### config.mk
export PLATFORM = ihp-sg13g2
export DESIGN_NAME = button_conditioner_flat
export DESIGN_NICKNAME = d
export VERILOG_FILES = /design/src/rtl/button_conditioner_if.sv /design/src/rtl/button_conditioner.sv /design/src/flat_wrapper.sv
export SDC_FILE = /design/constraint.sdc
export NUM_CORES = 1
export LEC_CHECK = 0
export BUFFER_PORTS_ARGS = -buffer_cell sg13g2_buf_4
export CELL_PAD_IN_SITES_DETAIL_PLACEMENT = 0
export CELL_PAD_IN_SITES_GLOBAL_PLACEMENT = 1
export CORE_ASPECT_RATIO = 1.2
export CORE_UTILIZATION = 47
export CTS_BUF_LIST = sg13g2_buf_2 sg13g2_buf_4 sg13g2_buf_8
export DETAILED_ROUTE_END_ITERATION = 6
export PLACE_DENSITY = 0.83
export SYNTH_ARGS = -nofsm -noshare
export SYNTH_HDL_FRONTEND = slang
export SYNTH_SLANG_ARGS = --single-unit
### constraint.sdc
create_clock -name clk -period 2.9 [get_ports clk]
set_input_delay 0 -clock clk [delete_from_list [all_inputs] [get_ports clk]]
set_output_delay 0 -clock clk [all_outputs]
set_load 0.005 [all_outputs]
### src/rtl/button_conditioner_if.sv
// Key-conditioner bus: raw board keys in, debounced levels and
// single-cycle increment/confirm pulses out.
interface button_conditioner_if;
  logic [3:0] keys_raw;
  logic [2:0] pushbuttons;
  logic       confirm;
  logic [3:0] key_level;

  modport master (
    output keys_raw,
    input  pushbuttons,
    input  confirm,
    input  key_level
  );

  modport slave (
    input  keys_raw,
    output pushbuttons,
    output confirm,
    output key_level
  );
endinterface

### src/rtl/button_conditioner.sv
// Synchronizes, debounces and edge-detects four board keys; digit keys
// [2:0] auto-repeat while held, the confirm key [3] pulses once per press.
module button_conditioner #(
  parameter int DEBOUNCE_CYCLES = 500000,
  parameter int REPEAT_DELAY    = 25000000,
  parameter int REPEAT_PERIOD   = 10000000,
  parameter bit ACTIVE_LOW      = 1'b1
) (
  input  logic                 clk,
  input  logic                 restart,
  button_conditioner_if.slave  bus
);

  localparam int DB_W    = (DEBOUNCE_CYCLES > 1) ? $clog2(DEBOUNCE_CYCLES) : 1;
  localparam int RPT_MAX = (REPEAT_DELAY > REPEAT_PERIOD) ? REPEAT_DELAY : REPEAT_PERIOD;
  localparam int RPT_W   = (RPT_MAX > 1) ? $clog2(RPT_MAX) : 1;

  localparam logic [DB_W-1:0]  DB_LAST    = DB_W'(DEBOUNCE_CYCLES - 1);
  localparam logic [DB_W-1:0]  DB_ONE     = DB_W'(1);
  localparam logic [RPT_W-1:0] RPT_DELAY  = RPT_W'(REPEAT_DELAY - 1);
  localparam logic [RPT_W-1:0] RPT_PERIOD = RPT_W'(REPEAT_PERIOD - 1);
  localparam logic [RPT_W-1:0] RPT_ONE    = RPT_W'(1);
  localparam logic [3:0]       REPEAT_EN  = 4'b0111;

  typedef enum logic [1:0] {
    IDLE   = 2'd0,
    HELD   = 2'd1,
    REPEAT = 2'd2
  } state_t;

  logic [3:0]       w_raw_pressed;
  logic [3:0]       r_sync_p0;
  logic [3:0]       r_sync_p1;
  logic [DB_W-1:0]  r_db_cnt [4];
  logic [3:0]       r_level;
  logic [3:0]       w_rise;
  logic [3:0]       w_fall;
  state_t           r_state     [4];
  state_t           w_state_nxt [4];
  logic [RPT_W-1:0] r_rpt_cnt   [4];
  logic [RPT_W-1:0] w_rpt_nxt   [4];
  logic [3:0]       w_pulse;
  logic [3:0]       r_pulse;

  assign w_raw_pressed = ACTIVE_LOW ? ~bus.keys_raw : bus.keys_raw;

  // Two-flop synchronizer
  always_ff @(posedge clk or posedge restart) begin
    if (restart) begin
      r_sync_p0 <= '0;
      r_sync_p1 <= '0;
    end else begin
      r_sync_p0 <= w_raw_pressed;
      r_sync_p1 <= r_sync_p0;
    end
  end

  // Debounce: any return to the current level clears the count
  always_ff @(posedge clk or posedge restart) begin
    if (restart) begin
      r_level <= '0;
      for (int i = 0; i < 4; i++) r_db_cnt[i] <= '0;
    end else begin
      for (int i = 0; i < 4; i++) begin
        if (r_sync_p1[i] == r_level[i]) begin
          r_db_cnt[i] <= '0;
        end else if (r_db_cnt[i] == DB_LAST) begin
          r_db_cnt[i] <= '0;
          r_level[i]  <= ~r_level[i];
        end else begin
          r_db_cnt[i] <= r_db_cnt[i] + DB_ONE;
        end
      end
    end
  end

  // Flip events are decoded one cycle early so the press pulse lines up with key_level
  always_comb begin
    w_rise = '0;
    w_fall = '0;
    for (int i = 0; i < 4; i++) begin
      if ((r_sync_p1[i] != r_level[i]) && (r_db_cnt[i] == DB_LAST)) begin
        w_rise[i] = r_sync_p1[i];
        w_fall[i] = ~r_sync_p1[i];
      end
    end
  end

  // Per-channel press/repeat state machine
  always_ff @(posedge clk or posedge restart) begin
    if (restart) begin
      r_pulse <= '0;
      for (int i = 0; i < 4; i++) begin
        r_state[i]   <= IDLE;
        r_rpt_cnt[i] <= '0;
      end
    end else begin
      r_pulse <= w_pulse;
      for (int i = 0; i < 4; i++) begin
        r_state[i]   <= w_state_nxt[i];
        r_rpt_cnt[i] <= w_rpt_nxt[i];
      end
    end
  end

  always_comb begin
    w_pulse = '0;
    for (int i = 0; i < 4; i++) begin
      w_state_nxt[i] = r_state[i];
      w_rpt_nxt[i]   = r_rpt_cnt[i];
      case (r_state[i])
        IDLE: begin
          if (w_rise[i]) begin
            w_pulse[i]     = 1'b1;
            w_rpt_nxt[i]   = RPT_DELAY;
            w_state_nxt[i] = HELD;
          end
        end
        HELD: begin
          if (w_fall[i]) begin
            w_rpt_nxt[i]   = '0;
            w_state_nxt[i] = IDLE;
          end else if (r_rpt_cnt[i] != '0) begin
            w_rpt_nxt[i] = r_rpt_cnt[i] - RPT_ONE;
          end else if (REPEAT_EN[i]) begin
            w_pulse[i]     = 1'b1;
            w_rpt_nxt[i]   = RPT_PERIOD;
            w_state_nxt[i] = REPEAT;
          end
        end
        REPEAT: begin
          // Release outranks a coincident repeat expiry
          if (w_fall[i]) begin
            w_rpt_nxt[i]   = '0;
            w_state_nxt[i] = IDLE;
          end else if (r_rpt_cnt[i] != '0) begin
            w_rpt_nxt[i] = r_rpt_cnt[i] - RPT_ONE;
          end else begin
            w_pulse[i]   = 1'b1;
            w_rpt_nxt[i] = RPT_PERIOD;
          end
        end
        default: begin
          w_rpt_nxt[i]   = '0;
          w_state_nxt[i] = IDLE;
        end
      endcase
    end
  end

  assign bus.pushbuttons = r_pulse[2:0];
  assign bus.confirm     = r_pulse[3];
  assign bus.key_level   = r_level;

endmodule

### src/flat_wrapper.sv
// flat-port wrapper written by rule: the top's interface ports become plain ports
module button_conditioner_flat 
#(
  parameter int DEBOUNCE_CYCLES = 500000,
  parameter int REPEAT_DELAY    = 25000000,
  parameter int REPEAT_PERIOD   = 10000000,
  parameter bit ACTIVE_LOW      = 1'b1
)
  (clk, restart, bus_keys_raw, bus_pushbuttons, bus_confirm, bus_key_level);
  button_conditioner_if bus_i ();
  input  logic clk;
  input  logic restart;
  input wire logic [$bits(bus_i.keys_raw)-1:0] bus_keys_raw;
  output wire logic [$bits(bus_i.pushbuttons)-1:0] bus_pushbuttons;
  output wire logic [$bits(bus_i.confirm)-1:0] bus_confirm;
  output wire logic [$bits(bus_i.key_level)-1:0] bus_key_level;
  assign bus_i.keys_raw = bus_keys_raw;
  assign bus_pushbuttons = bus_i.pushbuttons;
  assign bus_confirm = bus_i.confirm;
  assign bus_key_level = bus_i.key_level;
  button_conditioner #(.DEBOUNCE_CYCLES(DEBOUNCE_CYCLES), .REPEAT_DELAY(REPEAT_DELAY), .REPEAT_PERIOD(REPEAT_PERIOD), .ACTIVE_LOW(ACTIVE_LOW)) u_core (.clk(clk), .restart(restart), .bus(bus_i));
endmodule
### ihp-sg13g2_excerpts/config.mk
# Some lines of ihp-sg13g2/config.mk
# A value set with ?= is a default, which the design's own settings replace.
export DONT_USE_CELLS += \
sg13g2_lgcp_1 \
sg13g2_sighold \
sg13g2_slgcp_1 \
sg13g2_dfrbp_2
export IO_PLACER_V ?= Metal2
export IO_PLACER_H ?= Metal3
export MIN_ROUTING_LAYER    ?= Metal2
export MAX_ROUTING_LAYER    ?= Metal5
### ihp-sg13g2_excerpts/tech.lef
# Some lines of ihp-sg13g2/lef/sg13g2_tech.lef
LAYER Metal1
  TYPE ROUTING ;
  DIRECTION HORIZONTAL ;
  PITCH 0.42 ;
  WIDTH 0.16 ;
END Metal1
LAYER Metal2
  TYPE ROUTING ;
  DIRECTION VERTICAL ;
  PITCH 0.48 ;
  WIDTH 0.20 ;
END Metal2
LAYER Metal3
  TYPE ROUTING ;
  DIRECTION HORIZONTAL ;
  PITCH 0.42 ;
  WIDTH 0.20 ;
END Metal3
LAYER Metal4
  TYPE ROUTING ;
  DIRECTION VERTICAL ;
  PITCH 0.48 ;
  WIDTH 0.20 ;
END Metal4
LAYER Metal5
  TYPE ROUTING ;
  DIRECTION HORIZONTAL ;
  PITCH 0.42 ;
  WIDTH 0.20 ;
END Metal5
# Some lines of ihp-sg13g2/lef/sg13g2_stdcell.lef
SITE CoreSite
  CLASS CORE ;
  SIZE 0.48 BY 3.78 ;
END CoreSite
### ihp-sg13g2_excerpts/setRC.tcl
# Some lines of ihp-sg13g2/setRC.tcl
# Resistance in kohm and capacitance in pF, per um of wire. Final timing uses extracted values instead.
set_layer_rc -layer Metal2 -resistance 2.53519E-03 -capacitance 1.69121E-04
set_layer_rc -layer Metal3 -resistance 1.54329E-03 -capacitance 1.82832E-04
set_layer_rc -layer Metal4 -resistance 6.31424E-04 -capacitance 1.66454E-04
set_layer_rc -layer Metal5 -resistance 6.84051E-04 -capacitance 8.57431E-05
set_wire_rc -signal -resistance 2.07259E-03 -capacitance 1.73072E-04
set_wire_rc -clock -resistance 2.48603E-03 -capacitance 1.44812E-04
### ihp-sg13g2_excerpts/cells.lib
/* Parts of the Liberty data used for synthesis and timing (excerpt, values as in the source).
   Cells: for some kinds of gate, the type with the most total area after synthesis of run 1. It
   also covers part of the worst setup path after layout of run 1. Some of that path's arcs have
   their delay table, in full. Where several tables fit an arc's edges, the slowest sets its delay;
   tables that set no delay on this path are left out. The other tables are samples, cut to their
   first index points. Everything else is left out. */
/* ihp-sg13g2/lib/sg13g2_stdcell_typ_1p20V_25C.lib */
library (sg13g2_stdcell_typ_1p20V_25C) {
  delay_model : table_lookup;
  capacitive_load_unit (1,pf);
  leakage_power_unit : "1pW";
  time_unit : "1ns";
  voltage_unit : "1V";
  input_threshold_pct_fall : 50;
  input_threshold_pct_rise : 50;
  nom_temperature : 25;
  nom_voltage : 1.2;
  output_threshold_pct_fall : 50;
  output_threshold_pct_rise : 50;
  slew_lower_threshold_pct_fall : 20;
  slew_lower_threshold_pct_rise : 20;
  slew_upper_threshold_pct_fall : 80;
  slew_upper_threshold_pct_rise : 80;
  operating_conditions (sg13g2_stdcell_typ_1p20V_25C) {
    process : 1;
    temperature : 25;
    voltage : 1.2;
  }
  lu_table_template (TIMING_DELAY_7x7ds1) {
    variable_1 : input_net_transition;
    variable_2 : total_output_net_capacitance;
  }
  power_lut_template (passive_POWER_7x1ds1) {
    variable_1 : input_transition_time;
  }
  cell (sg13g2_a21o_1) {
    area : 12.7008;
    pin (X) {
      direction : "output";
      function : "((A1*A2)+B1)";
      max_capacitance : 0.3;
      timing () {
        related_pin : "A2";
        timing_sense : positive_unate;
        timing_type : combinational;
        when : "!B1";
        cell_fall (TIMING_DELAY_7x7ds1) {
          index_1 ("0.0186, 0.0966, 0.174, 0.3294, 0.6408, 1.263, 2.5074");
          index_2 ("0.001, 0.0234, 0.039, 0.0648, 0.108, 0.18, 0.3");
          values ( \
            "0.100553, 0.165033, 0.201213, 0.259171, 0.355489, 0.515701, 0.782203", \
            "0.131804, 0.196942, 0.23306, 0.291116, 0.387456, 0.548023, 0.814058", \
            "0.153553, 0.220067, 0.256482, 0.31468, 0.411171, 0.57123, 0.837844", \
            "0.18601, 0.25557, 0.292401, 0.350942, 0.447564, 0.607951, 0.87445", \
            "0.229472, 0.306266, 0.343796, 0.40263, 0.499519, 0.660145, 0.926723", \
            "0.282862, 0.371853, 0.412092, 0.472445, 0.56862, 0.728643, 0.996356", \
            "0.351107, 0.459021, 0.503041, 0.567354, 0.664991, 0.826321, 1.09324" \
          );
        }
      }
    }
    pin (A1) {
      direction : "input";
      capacitance : 0.00271758;
      rise_capacitance : 0.00270998;
      fall_capacitance : 0.00272519;
    }
    pin (A2) {
      direction : "input";
      capacitance : 0.00280734;
      rise_capacitance : 0.00285139;
      fall_capacitance : 0.00276328;
    }
    pin (B1) {
      direction : "input";
      capacitance : 0.00263163;
      rise_capacitance : 0.00269596;
      fall_capacitance : 0.00256731;
    }
  }
  cell (sg13g2_dfrbpq_1) {
    area : 48.9888;
    cell_leakage_power : 510.516;
    pin (Q) {
      direction : "output";
      function : "IQ";
      max_capacitance : 0.3;
    }
    pin (CLK) {
      direction : "input";
      capacitance : 0.00276968;
      rise_capacitance : 0.00296935;
      fall_capacitance : 0.00253673;
      internal_power () {
        rise_power (passive_POWER_7x1ds1) {
          index_1 ("0.0186, 0.0966");
          values ( \
            "0.0110468, 0.0106605" \
          );
        }
      }
    }
    pin (D) {
      direction : "input";
      capacitance : 0.00141962;
      rise_capacitance : 0.00140953;
      fall_capacitance : 0.00142972;
    }
    pin (RESET_B) {
      direction : "input";
      capacitance : 0.00508666;
      rise_capacitance : 0.00509659;
      fall_capacitance : 0.00507838;
    }
    ff (IQ,IQN) {
      clear : "RESET_B'";
      clocked_on : "CLK";
      next_state : "D";
    }
  }
  cell (sg13g2_nor2_1) {
    area : 7.2576;
    cell_leakage_power : 82.9235;
    pin (Y) {
      direction : "output";
      function : "!(A+B)";
      max_capacitance : 0.3;
    }
    pin (A) {
      direction : "input";
      capacitance : 0.00304068;
      rise_capacitance : 0.00301218;
      fall_capacitance : 0.00306918;
    }
    pin (B) {
      direction : "input";
      capacitance : 0.00291906;
      rise_capacitance : 0.00299277;
      fall_capacitance : 0.00284534;
    }
  }
  cell (sg13g2_o21ai_1) {
    area : 9.072;
    cell_leakage_power : 126.64;
    pin (Y) {
      direction : "output";
      function : "!((A1+A2)*B1)";
      max_capacitance : 0.3;
      timing () {
        related_pin : "A2";
        timing_sense : negative_unate;
        timing_type : combinational;
        cell_rise (TIMING_DELAY_7x7ds1) {
          index_1 ("0.0186, 0.0966, 0.174, 0.3294, 0.6408, 1.263, 2.5074");
          index_2 ("0.001, 0.0234, 0.039, 0.0648, 0.108, 0.18, 0.3");
          values ( \
            "0.0584838, 0.216364, 0.323736, 0.501108, 0.797254, 1.29094, 2.11355", \
            "0.0878974, 0.251992, 0.359716, 0.537206, 0.834034, 1.32767, 2.1505", \
            "0.108542, 0.286795, 0.394957, 0.572486, 0.869307, 1.3633, 2.186", \
            "0.138326, 0.351492, 0.466028, 0.646014, 0.942668, 1.43697, 2.25916", \
            "0.182284, 0.454787, 0.590403, 0.787454, 1.09313, 1.58775, 2.4096", \
            "0.246029, 0.602823, 0.773941, 1.01491, 1.36082, 1.8818, 2.7062", \
            "0.341258, 0.812032, 1.03885, 1.34698, 1.78162, 2.39048, 3.28783" \
          );
        }
      }
    }
    pin (A1) {
      direction : "input";
      capacitance : 0.00337155;
      rise_capacitance : 0.00346418;
      fall_capacitance : 0.00327892;
    }
    pin (A2) {
      direction : "input";
      capacitance : 0.0033406;
      rise_capacitance : 0.00352754;
      fall_capacitance : 0.00315366;
    }
    pin (B1) {
      direction : "input";
      capacitance : 0.00320963;
      rise_capacitance : 0.00329962;
      fall_capacitance : 0.00311964;
    }
  }
}
### Word level (Yosys, flattened, before mapping)

Index checks and enable logic that the tools add are counted.
Widths: inputs -> output; s select.

* bitwise operators: 13
* eq/ne operators: 32
* magnitude comparators: 0
* reductions and logical operators: 25
* $add $sub $neg: 8
* $mul: 0
* shifts and indexed selects: 0
* mux-type cells: 68
* divide/modulo/power cells: 0

Operators by type and width (number)
* $mux 25: 14
* $mux 19: 8
* $pmux 25 s2: 3
* $reduce_bool 25->1: 4
* $sub 25x1->25 const B: 4
* $add 19x1->19 const B: 4
* $eq 19x19->1 const B: 4
* $pmux 25 s3: 1
* $mux 2: 14
* $mux 1: 20
* $pmux 2 s3: 3
* $ne 2x1->1 const B: 8
* $not 1->1: 12
* $reduce_and 2->1: 6
* $ne 3x2->1 const B: 3
* $reduce_and 3->1: 3
* $eq 2x1->1 const B: 4
* $eq 2x2->1 const B: 4
* $logic_not 2->1: 4
* $pmux 1 s2: 4
* $reduce_or 2->1: 4
* $eq 1x1->1: 4
* $logic_and 1x1->1: 4
* $ne 1x1->1: 4
* other kinds (3): 3

* bits in read-only memories: 0
* output and inout bits: 8
* memories kept: 0
* flip-flop bits (word level): 200
* logic and storage cells: 165
* bits in latches: 0
* RAM bits: 0
* input port bits: 6

### Depth between registers and ports, before layout

Gate-level depths: netlist of run 1.

* word-level depth: 5
* depth in mapped cells: 10
* mapped depth without buffers: 6

### Worst setup path before layout of run 1

OpenSTA, ideal clock, no wires.

* kind: flip-flop to flip-flop
* start point: register u_core.r_db_cnt[38] (netlist bit)
* end point: register u_core.r_rpt_cnt[68] (netlist bit)
* cell stages (with the launch flop): 9
* setup slack: 1.535 ns
* path buffers: 2
* setup time: 0.116 ns
* arrival: 1.250 ns
* period minus slack after synthesis: 1.365 ns
* cells stage by stage: dfrbpq_1 nand4_1 nor4_2 and2_1 buf_8 nand3_1 buf_4 a221oi_1 or2_1

* longest elaborated chain between the ends: 5

Ends and longest elaborated chain
* from (decl): RTL line button_conditioner.sv:34 `logic [DB_W-1:0] r_db_cnt [4];`
* from (signal, indexed assignment): RTL line button_conditioner.sv:71 `r_db_cnt[i] <= r_db_cnt[i] + DB_ONE;`
* $eq 19x19->1 *: RTL line button_conditioner.sv:82 `if ((r_sync_p1[i] != r_level[i]) && (r_db_cnt[i] == DB_LAST)) begin`
* $logic_and 1x1->1 *: RTL line button_conditioner.sv:82
* $mux 1: RTL line button_conditioner.sv:82
* $mux 25: RTL line button_conditioner.sv:133 `if (w_fall[i]) begin`
* $pmux 25 s2: RTL line button_conditioner.sv:111 `case (r_state[i])`
* to (signal, indexed assignment): RTL line button_conditioner.sv:101 `r_rpt_cnt[i] <= w_rpt_nxt[i];`
* to (decl): RTL line button_conditioner.sv:40 `logic [RPT_W-1:0] r_rpt_cnt [4];`

Mark *: on every way between the ends. The rest lies on a longest branch, timed or not.
A chain may end at the register's enable or synchronous reset.

### Worst setup path in the final report of run 1

* start point: register u_core.r_db_cnt[38] (netlist bit)
* end point: register u_core.r_rpt_cnt[59] (netlist bit)

The elaborated chain is that of the path after synthesis.

### Cells and area after synthesis of run 1, for the excerpt's cell types

Cells by type
* dfrbpq_1: number 174, area of all instances 8524.1 um2
* nor2_1: number 140, area of all instances 1016.1 um2
* o21ai_1: number 92, area of all instances 834.6 um2
* a21o_1: number 14, area of all instances 177.8 um2
* types not in the excerpt (29): number 594, area of all instances 5965.2 um2
* total: number 1014, area of all instances 16517.7 um2

### Slew, load and delay along the final worst setup path of run 1

Extracted parasitics: loads include the wires, and delays are computed at the effective capacitance, not at the whole load.

* kind: flip-flop to flip-flop
* launch clock arrival: 0.3008 ns

Arcs
* dfrbpq_1: arc CLK to Q, edges rise to rise, wire delay to the input 0.0000 ns, input slew 0.0255 ns, fanout 5, output load 0.0242 pF, arc delay 0.2268 ns, output arrival 0.5276 ns
* nand4_1: arc A to Y, edges rise to fall, wire delay to the input 0.0004 ns, input slew 0.1040 ns, fanout 4, output load 0.0242 pF, arc delay 0.2789 ns, output arrival 0.8069 ns
* nor4_2: arc B to Y, edges fall to rise, wire delay to the input 0.0005 ns, input slew 0.2890 ns, fanout 4, output load 0.0192 pF, arc delay 0.2821 ns, output arrival 1.0894 ns
* nand3_1: arc C to Y, edges rise to fall, wire delay to the input 0.0002 ns, input slew 0.2278 ns, fanout 5, output load 0.0230 pF, arc delay 0.2624 ns, output arrival 1.3521 ns
* o21ai_1: arc A2 to Y, edges fall to rise, wire delay to the input 0.0004 ns, input slew 0.2187 ns, fanout 5, output load 0.0275 pF, arc delay 0.3344 ns, output arrival 1.6869 ns
* o21ai_1: arc B1 to Y, edges rise to fall, wire delay to the input 0.0006 ns, input slew 0.3083 ns, fanout 1, output load 0.0051 pF, arc delay 0.1054 ns, output arrival 1.7929 ns
* a21o_1: arc A2 to X, edges fall to fall, wire delay to the input 0.0000 ns, input slew 0.0842 ns, fanout 1, output load 0.0023 pF, arc delay 0.1307 ns, output arrival 1.9236 ns

* arrival: 1.9236 ns
* data required time: 3.0862 ns
* setup slack: 1.1626 ns

==> results of run 1 <==
## cell type report
class / count / area [sq um] / area share, %
clock buffers: 49 / 1160 / 6.48
clock inverters: 14 / 76.2 / 0.427
inverters: 47 / 258 / 1.44
multi-input cells: 725 / 7150 / 40.1
flip-flops and latches: 174 / 8520 / 47.8
repair buffers: 73 / 670 / 3.75
## stage by stage
step	setup slack (ns)	total power, mW
floorplan	1.19	3.35
global placement	1.22	3.37
detailed placement	1.20	3.37
CTS	1.18	5.33
global route	1.02	5.44
finish	1.16	5.30
## cell families after synthesis
family | after synthesis | share of synthesized area [%]
compound gates | 175 | 10.3
xor+xnor | 76 | 6.68
buf+inv | 115 | 5.11
flops | 174 | 51.6
mux | 5 | 0.549
simple gates | 469 | 25.7
## timing repair
item                      in CTS  in global routing
hold buffers                   5                  0
hold endpoints to repair       7                  0
setup buffers                  0                  0
resized for setup              0                  0
## sequential cells by signal (all words and copies together), names as in the netlist
name                  count
u_core.r_rpt_cnt         75
u_core.r_db_cnt          76
u_core.r_pulse            4
u_core.r_sync_p1          4
u_core.bus.key_level      4
u_core.r_sync_p0          4
u_core.r_state            7
## worst max-delay path, delay by kind of cell, from the launching register on
family | cells | cell delay (ns)
AOI/OAI and AO/OA | 3 | 0.57
and+or+nand+nor | 3 | 0.82
DFF | 1 | 0.23
## power groups by stage
stage / Clock, mW / Sequential [mW] / Combinational (mW)
after floorplan: 0 / 3.31 / 0.0452
after global placement: 0 / 3.30 / 0.0678
after detailed placement: 0 / 3.30 / 0.0682
after CTS: 1.98 / 3.28 / 0.0727
after global routing: 2.09 / 3.28 / 0.0801
final: 1.95 / 3.28 / 0.0705
## how the worst min path moves through the flow
stage,start,end,slack [ns],depth (start not counted)
6_report,bus_keys_raw[0],u_core.r_sync_p0[0],0.18,3
5_1_grt,bus_keys_raw[0],u_core.r_sync_p0[0],0.15,3
4_1_cts,bus_keys_raw[1],u_core.r_sync_p0[1],0.16,3
3_5_place_dp,bus_keys_raw[3],u_core.r_sync_p0[3],0.12,2
3_3_place_gp,bus_keys_raw[0],u_core.r_sync_p0[0],0.12,2
2_1_floorplan,bus_keys_raw[0],u_core.r_sync_p0[0],0.05,1
## Yosys cell counts
| cell type | instances | area share [%] |
|---|---|---|
| buf_1 | 41 | 1.8 |
| a21oi_1 | 47 | 2.6 |
| dfrbpq_1 | 174 | 52 |
| nor2_2 | 2 | 0.13 |
| and4_1 | 10 | 0.88 |
| or4_1 | 4 | 0.35 |
| mux2_1 | 5 | 0.55 |
| a21o_1 | 14 | 1.1 |
| a22oi_1 | 15 | 0.99 |
| or3_1 | 4 | 0.31 |
| buf_2 | 22 | 1.2 |
| or2_1 | 17 | 0.93 |
| nor4_1 | 16 | 1.1 |
| nand4_1 | 29 | 1.9 |
| nor2_1 | 140 | 6.2 |
| nor3_2 | 3 | 0.30 |
| nor4_2 | 10 | 1.3 |
| nor3_1 | 28 | 1.5 |
| nor2b_1 | 16 | 0.88 |
| buf_8 | 2 | 0.29 |
| a221oi_1 | 7 | 0.62 |
| buf_4 | 3 | 0.26 |
| xnor2_1 | 34 | 3.0 |
| nand3_1 | 52 | 2.9 |
| o21ai_1 | 92 | 5.1 |
| nand2_1 | 71 | 3.1 |
| inv_1 | 47 | 1.5 |
| nand2b_1 | 34 | 1.9 |
| and2_1 | 17 | 0.93 |
| xor2_1 | 42 | 3.7 |
| and3_1 | 8 | 0.62 |
| nand3b_1 | 7 | 0.54 |
| nand2_2 | 1 | 0.066 |
## layer usage
layer	global-route usage [%]	vias up	part of all wire, %
Metal4	0	0	1.5
Metal2	17.1	3195	56
Metal3	10.5	70	43
Metal1	-	3706	-
Metal5	0	-	0
==> reports/summary.txt, run 1 <==
commonest non-fill, non-tap cells in the layout = dfrbpq_1 (174), nor2_1 (140), o21ai_1 (92)
R2R depth = 6
initial antenna violation count = 0
initial core utilization = 48.4%
DP HPWL = 17.6 mm
combinational power share = 1.3%
Pint = 4.54 mW
Root Driver = buf_8
Slew HR = 83.7%
count of cell types in the netlist = 33
Placed Cells = 1014
CORE AREA = 34100 sq um
first drt pass iteration count = 4
max incr delay on CP = 0.33 ns
DR WL/cell = 22.6 um
Mapped Avg Cell Area = 16.3 sq um
crit path launch type = flop
Fillers = 1924
Seq pwr share = 61.9%
run status = finished, violations left
Non-Filler Instances = 1082
die footprint = 49500 sq um
Post-DP Area = 16500 sq um
WL Metal3 = 10.4 mm
GRT Total Usage = 6.76%
die height = 240 um
critical path arrival = 1.92 ns
worst skew pair latency = 0.30 ns
WHS = 0.183 ns
max-fanout violation count = 1
FF-to-FF setup slack = 1.16 ns
largest net degree at the start of global routing = 17
Critical Setup Path Class = flop to flop
Buffers on Ports = 13
Switching Share = 14.3%
Mapped Area = 16500 sq um
Vias = 6971
GRT Residual Overflow = 0
fraction of layout cells with a size suffix above 1 = 7.30%
yosys warns = 1
total of max-cap violations = 0
post-route ant nets = 0
fin nets = 1076
pwr/cell area = 297 nW/um^2
Area Growth Syn to Fin = 7.96%
# setup viols final = 0
Final min period = 1.74 ns
Post-Syn Nets = 1020
Antenna Cells = 0
CP endpoint = u_core.r_rpt_cnt[59]
DRC errors left = 0
CP startpoint = u_core.r_db_cnt[38]
maximum clock path buffer count = 3
final core utilization = 52.2%
FF-to-FF End = u_core.r_rpt_cnt[59]
vias in the first global route = 7098
IR drop worst, VDD = 3.13 mV
failing checks = max-fanout violations
Total Wirelength = 24.4 mm
cell mode on critical path = o21ai_1
tap cells = 0
leakage = 1110 nW
global-route wire length before repair = 41.3 mm
Max Clock Freq = 0.576 GHz
post-route design area = 17800 sq um
routability cong. = 0.450
initial detailed-routing violation count = 289
Syn Inst Count = 1014
Min-Delay Path Class = input pin to flop
most common cell after layout, fill and taps aside = dfrbpq_1
Max Fanout on Critical Path = 5
mean number of vias per cell = 6.44
Num CTS Buffers = 49
worst r2r src = u_core.r_db_cnt[38]
DR WL Metal4 = 365 um
unrepaired setup endpoints after global routing = false
die width = 206 um
Sum Neg Setup Slack = 0 ns
Final Cycle Share = 59.9%
CTS tree = built
Critical Path End Type = flop
Clock power frac = 36.8%
Max H-tree Level = 5
Slew @ Worst Pin = 0.408 ns
wl on Metal2 = 13.6 mm
final hold violations = 0
Req. time, crit path = 3.09 ns
final count of pins violating max slew = 0
crit-path cells = nand4_1 -> nor4_2 -> nand3_1 -> o21ai_1 -> o21ai_1 -> a21o_1
sequential share of the synthesized area = 51.6%
CP max stage cell = o21ai_1
floorplan row count = 53
Clk pin slew, worst setup/hold paths = 0.03 ns
CTS Sinks = 174
clock skew = 0.00613 ns
NetSw = 758 uW
Synth Register Bits = 174
IO Pins = 14
Note: power is estimated with default switching activity, not from simulation.
==> run 2: changes to the inputs <==
--- a/config.mk
+++ b/config.mk
@@ -9,10 +9,10 @@
 export CELL_PAD_IN_SITES_DETAIL_PLACEMENT = 0
 export CELL_PAD_IN_SITES_GLOBAL_PLACEMENT = 1
 export CORE_ASPECT_RATIO = 1.2
-export CORE_UTILIZATION = 47
+export CORE_UTILIZATION = 52
 export CTS_BUF_LIST = sg13g2_buf_2 sg13g2_buf_4 sg13g2_buf_8
 export DETAILED_ROUTE_END_ITERATION = 6
-export PLACE_DENSITY = 0.83
+export PLACE_DENSITY = 0.87
 export SYNTH_ARGS = -nofsm -noshare
 export SYNTH_HDL_FRONTEND = slang
 export SYNTH_SLANG_ARGS = --single-unit
==> constraint.sdc (replaced) <==
create_clock -name clk -period 1.77 [get_ports clk]
set_input_delay 0 -clock clk [delete_from_list [all_inputs] [get_ports clk]]
set_output_delay 0 -clock clk [all_outputs]
set_load 0.005 [all_outputs]
==> run 2 against run 1 <==
  * The run still ends with max-fanout violations unresolved
  * Worst hold slack worse by 0.00052 ns
  * Final area increased by 1.2%
  * First-iteration DRC count increased by 22%
  * Clock skew barely moved
  * Non-clock buffer count up 26
  * Critical path type unchanged
  * Utilization increased by 5.5 points
  * Power grew 64%
  * Die area decreased by 8.1%
  * Sequential power is 64% higher
==> reports/summary.txt, run 2 (synthesis gave the netlist of run 1 again) <==
Post-DP Area = 16700 sq um
Max Fanout on Critical Path = 8
CP endpoint = u_core.r_rpt_cnt[57]
Non-Filler Instances = 1108
FF-to-FF End = u_core.r_rpt_cnt[57]
Req. time, crit path = 1.96 ns
total of max-cap violations = 0
post-route design area = 18000 sq um
CP startpoint = u_core.r_db_cnt[38]
worst path bufs/invs = 2
Fillers = 1692
Crit path max-delay family = simple AND/OR/NAND/NOR gates
initial antenna violation count = 0
mean number of vias per cell = 6.41
Slew HR = 82.9%
largest net degree at the start of global routing = 17
pre-CTS WS = 0.221 ns
die height = 230 um
Critical Setup Path Class = flop to flop
first drt pass iteration count = 4
WHS = 0.183 ns
failing checks = max-fanout violations
crit path launch type = flop
Min-Delay Path Class = input pin to flop
CP max stage cell = nor4_2
worst r2r src = u_core.r_db_cnt[38]
DP HPWL = 18.1 mm
Buffers on Ports = 13
crit-path cells = nand4_1 -> nor4_2 -> a21oi_1 -> buf_4 -> buf_1 -> o21ai_1 -> nand2_1 -> a21o_1
Area Growth Syn to Fin = 9.24%
CTS tree = built
Max H-tree Level = 5
Final Cycle Share = 89.4%
Max Clock Freq = 0.632 GHz
final count of pins violating max slew = 0
worst skew pair latency = 0.31 ns
most common cell after layout, fill and taps aside = dfrbpq_1
Antenna Cells = 0
Critical Path Stages = 8
run status = finished, violations left
FF-to-FF setup slack = 0.19 ns
final hold violations = 0
final core utilization = 57.7%
Vias = 7103
Sum Neg Setup Slack = 0 ns
Final min period = 1.58 ns
Placed Cells = 1040
max incr delay on CP = 0.26 ns
GRT Residual Overflow = 0
Num CTS Buffers = 49
Slew @ Worst Pin = 0.430 ns
registers with the most flip-flops = u_core.r_db_cnt: 76 flops, u_core.r_rpt_cnt: 75 flops, u_core.r_state: 7 flops
DRC errors left = 0
max reg flops = 76
unrepaired setup endpoints after global routing = false
floorplan row count = 51
Critical Path End Type = flop
power consumption = 8.68 mW
CORE AREA = 31300 sq um
commonest non-fill, non-tap cells in the layout = dfrbpq_1 (174), nor2_1 (140), o21ai_1 (92)
vias in the first global route = 7179
# setup viols final = 0
IO Pins = 14
critical path arrival = 1.77 ns
most flop-heavy register = u_core.r_db_cnt
fin nets = 1102
pwr/cell area = 481 nW/um^2
CTS Sinks = 174
R2R depth = 8
maximum clock path buffer count = 3
GRT Total Usage = 7.55%
die footprint = 45500 sq um
post-route ant nets = 0
clock skew = 0.00603 ns
initial detailed-routing violation count = 354
worst setup margin = 0.187 ns
Total Wirelength = 24.9 mm
global-route wire length before repair = 42.1 mm
Clk pin slew, worst setup/hold paths = 0.03 ns
post_cts resized = 0
IR drop worst, VDD = 9.34 mV
routability cong. = 0.453
die width = 198 um
leakage = 921 nW
tap cells = 0
fraction of layout cells with a size suffix above 1 = 7.94%
max-fanout violation count = 1
initial core utilization = 52.8%
DR WL/cell = 22.5 um
Root Driver = buf_8
-- run 2: cell count changes in the layout (fill, tap and decap cells not counted) --
cell	before	now
buf_1	55	72
buf_2	0	8
buf_4	13	14
-- run 2: what timing repair did --
| item | CTS | global route |
|---|---|---|
| endpoints found under the hold margin | 6 | 0 |
| setup buffers | 0 | 0 |
| hold buffers | 5 | 0 |
-- run 2: worst min path at each step --
stage	startpoint	to	slack, ns	cells after the start
floorplan	bus_keys_raw[0]	u_core.r_sync_p0[0]	0.05	1
global placement	bus_keys_raw[0]	u_core.r_sync_p0[0]	0.12	2
detailed placement	bus_keys_raw[0]	u_core.r_sync_p0[0]	0.12	2
CTS	bus_keys_raw[2]	u_core.r_sync_p0[2]	0.16	3
global route	bus_keys_raw[2]	u_core.r_sync_p0[2]	0.16	3
finish	bus_keys_raw[2]	u_core.r_sync_p0[2]	0.18	3
-- run 2: worst register-to-register path: cells and delay by family, from the launching register on --
family                 cells  stage delay [ns]
AO/OA/AOI/OAI              3             0.42
buffers and inverters      2             0.24
flip-flops                 1             0.22
AND/OR/NAND/NOR            3             0.58
-- run 2: where the power goes --
group,switching [mW],internal (mW),total (mW)
Clock,1.14,2.05,3.19
Combinational,0.0810,0.0387,0.120
Sequential,0.0188,5.35,5.37
Total,1.24,7.44,8.68
-- run 2: layer usage --
metal | vias to the layer above | GRT usage, % | part of all wire, % | wire length (um)
Metal4 | 0 | 0.0297 | 1.8 | 459
Metal3 | 98 | 11.0 | 41 | 10200
Metal5 | - | 0 | 0 | 0
Metal1 | 3766 | - | - | -
Metal2 | 3239 | 20.2 | 57 | 14200
-- run 2: layout make-up --
cell class | count | area [sq um] | share of cell area (%)
multi-input combinational | 725 | 7150 | 39.6
inverter | 47 | 258 | 1.43
clock inverter | 14 | 76.2 | 0.422
sequential | 174 | 8520 | 47.2
timing repair buffer | 99 | 880 | 4.88
clock buffer | 49 | 1160 | 6.41
==> run 3: changes to the inputs <==
--- a/config.mk
+++ b/config.mk
@@ -9,10 +9,10 @@
 export CELL_PAD_IN_SITES_DETAIL_PLACEMENT = 0
 export CELL_PAD_IN_SITES_GLOBAL_PLACEMENT = 1
 export CORE_ASPECT_RATIO = 1.2
-export CORE_UTILIZATION = 52
+export CORE_UTILIZATION = 55
 export CTS_BUF_LIST = sg13g2_buf_2 sg13g2_buf_4 sg13g2_buf_8
 export DETAILED_ROUTE_END_ITERATION = 6
-export PLACE_DENSITY = 0.87
+export PLACE_DENSITY = 0.91
 export SYNTH_ARGS = -nofsm -noshare
 export SYNTH_HDL_FRONTEND = slang
 export SYNTH_SLANG_ARGS = --single-unit
==> constraint.sdc (replaced) <==
create_clock -name clk -period 1.94 [get_ports clk]
set_input_delay 0 -clock clk [delete_from_list [all_inputs] [get_ports clk]]
set_output_delay 0 -clock clk [all_outputs]
set_load 0.005 [all_outputs]
==> run 3 against run 2 <==
  * Flip-flop and latch count stayed put
  * Largest cell class unchanged
  * Final area is 0.75% lower
  * Utilization is 3.5 points higher
  * Clock skew hardly changed
  * Maximum frequency is 6.1% lower
  * Setup slack better by 0.067 ns
  * Routed wire length is 1.8% lower
  * The flow still finishes with violations (max-fanout violations)
  * Critical endpoint is now u_core.r_rpt_cnt[72]
  * Die area is 4.6% lower
  * Clock-buffer cell count stayed put
  * Sequential power is 8.8% lower
==> reports/summary.txt, run 3 (synthesis gave the netlist of run 1 again) <==
# setup viols final = 0
CTS tree = built
fin nets = 1086
post-route ant nets = 0
Max Fanout on Critical Path = 8
initial antenna violation count = 0
crit path launch type = flop
Sum Neg Setup Slack = 0 ns
final hold violations = 0
IO Pins = 14
run status = finished, violations left
DP HPWL = 17.5 mm
Buffers on Ports = 13
clock skew = 0.00642 ns
commonest non-fill, non-tap cells in the layout = dfrbpq_1 (174), nor2_1 (140), o21ai_1 (92)
CP startpoint = u_core.r_db_cnt[38]
power consumption = 7.93 mW
die height = 225 um
global-route wire length before repair = 40.9 mm
cts hold-fix bufs = 4
Post-DP Area = 16600 sq um
Crit path max-delay family = simple AND/OR/NAND/NOR gates
wl on Metal2 = 14.0 mm
max incr delay on CP = 0.30 ns
Min-Delay Path Class = input pin to asynchronous set/reset pin
mean number of vias per cell = 6.35
Top Usage Layer GRT = Metal2
Final min period = 1.69 ns
WL Metal3 = 10.0 mm
tap cells = 0
Slew @ Worst Pin = 0.435 ns
global routing Metal4 resource utilization = 0.0693%
die footprint = 43400 sq um
final count of pins violating max slew = 0
registers with the most flip-flops = u_core.r_db_cnt: 76 flops, u_core.r_rpt_cnt: 75 flops, u_core.r_state: 7 flops
Root Driver = buf_8
failing checks = max-fanout violations
crit-path cells = nand4_1 -> nor4_2 -> a21oi_1 -> buf_4 -> buf_1 -> nand2_1 -> or3_1 -> nand3_1
vias in the first global route = 7098
FF-to-FF End = u_core.r_rpt_cnt[72]
CTS Sinks = 174
pwr/cell area = 443 nW/um^2
Metal3 Track Usage GR = 11.5%
DR WL Metal4 = 362 um
Num CTS Buffers = 49
routability cong. = 0.459
CP max stage cell = a21oi_1
critical path arrival = 1.86 ns
post-route design area = 17900 sq um
DR WL/cell = 22.4 um
Slew HR = 82.7%
# Post-CTS Setup Buffers = 0
max reg flops = 76
Total Wirelength = 24.5 mm
unrepaired setup endpoints after global routing = false
grt Metal2 use = 19.5%
post_cts resized = 0
total of max-cap violations = 0
Final Cycle Share = 86.9%
worst r2r src = u_core.r_db_cnt[38]
CORE AREA = 29200 sq um
FF-to-FF setup slack = 0.25 ns
Area Growth Syn to Fin = 8.41%
initial core utilization = 56.5%
worst skew pair latency = 0.31 ns
max-fanout violation count = 1
fraction of layout cells with a size suffix above 1 = 7.51%
maximum clock path buffer count = 3
GRT Total Usage = 7.59%
Antenna Cells = 0
most flop-heavy register = u_core.r_db_cnt
die width = 193 um
R2R depth = 8
Critical Path End Type = flop
worst path bufs/invs = 2
IR drop worst, VDD = 24.5 mV
leakage = 809 nW
most common cell after layout, fill and taps aside = dfrbpq_1
Req. time, crit path = 2.12 ns
largest net degree at the start of global routing = 17
floorplan row count = 49
Clk pin slew, worst setup/hold paths = 0.03 ns
Critical Setup Path Class = flop to flop
DRC errors left = 0
Vias = 6938
Max H-tree Level = 5
GRT Residual Overflow = 0
first drt pass iteration count = 4
Max Clock Freq = 0.593 GHz
initial detailed-routing violation count = 374
[run 3: worst max-delay path by stage]
stage | endpoint | cells after the start
floorplan | u_core.bus.key_level[0] | 1
global placement | u_core.r_rpt_cnt[57] | 6
detailed placement | u_core.r_rpt_cnt[59] | 6
CTS | u_core.r_rpt_cnt[72] | 8
global route | u_core.r_rpt_cnt[72] | 8
finish | u_core.r_rpt_cnt[72] | 8
[run 3: power breakdown]
group	switching (mW)	internal [mW]	total, mW
registers	0.0178	4.88	4.90
logic	0.0725	0.0332	0.106
clock network	1.06	1.87	2.93
total	1.15	6.78	7.93
[run 3: through the flow]
stage / setup slack, ns / utilization (%) / hold slack, ns / cells
floorplan: 0.228 / - / 0.0508 / 1014
global placement: 0.374 / 56.8 / 0.124 / 1025
detailed placement: 0.312 / 56.8 / 0.124 / 1025
CTS: 0.291 / 61.2 / 0.0820 / 1092
global route: 0.0892 / 61.2 / 0.0920 / 1092
finish: 0.254 / 61.2 / 0.0935 / 1092
[run 3: per-layer routing]
metal | share of wire, % | up-vias
Metal2 | 57 | 3140
Metal3 | 41 | 75
Metal5 | 0 | -
Metal4 | 1.5 | 0
Metal1 | - | 3723
[run 3: final cells by class]
cell class	instances	area, sq um
repair buffers	83	744
multi-input cells	725	7150
inverters	47	258
flip-flops and latches	174	8520
fillers	1485	11300
clock inverters	14	76.2
clock buffers	49	1160
[run 3: worst min-delay path: cells and delay by family]
kind                   cells  cell delay, ns
buffers and inverters      3            0.28
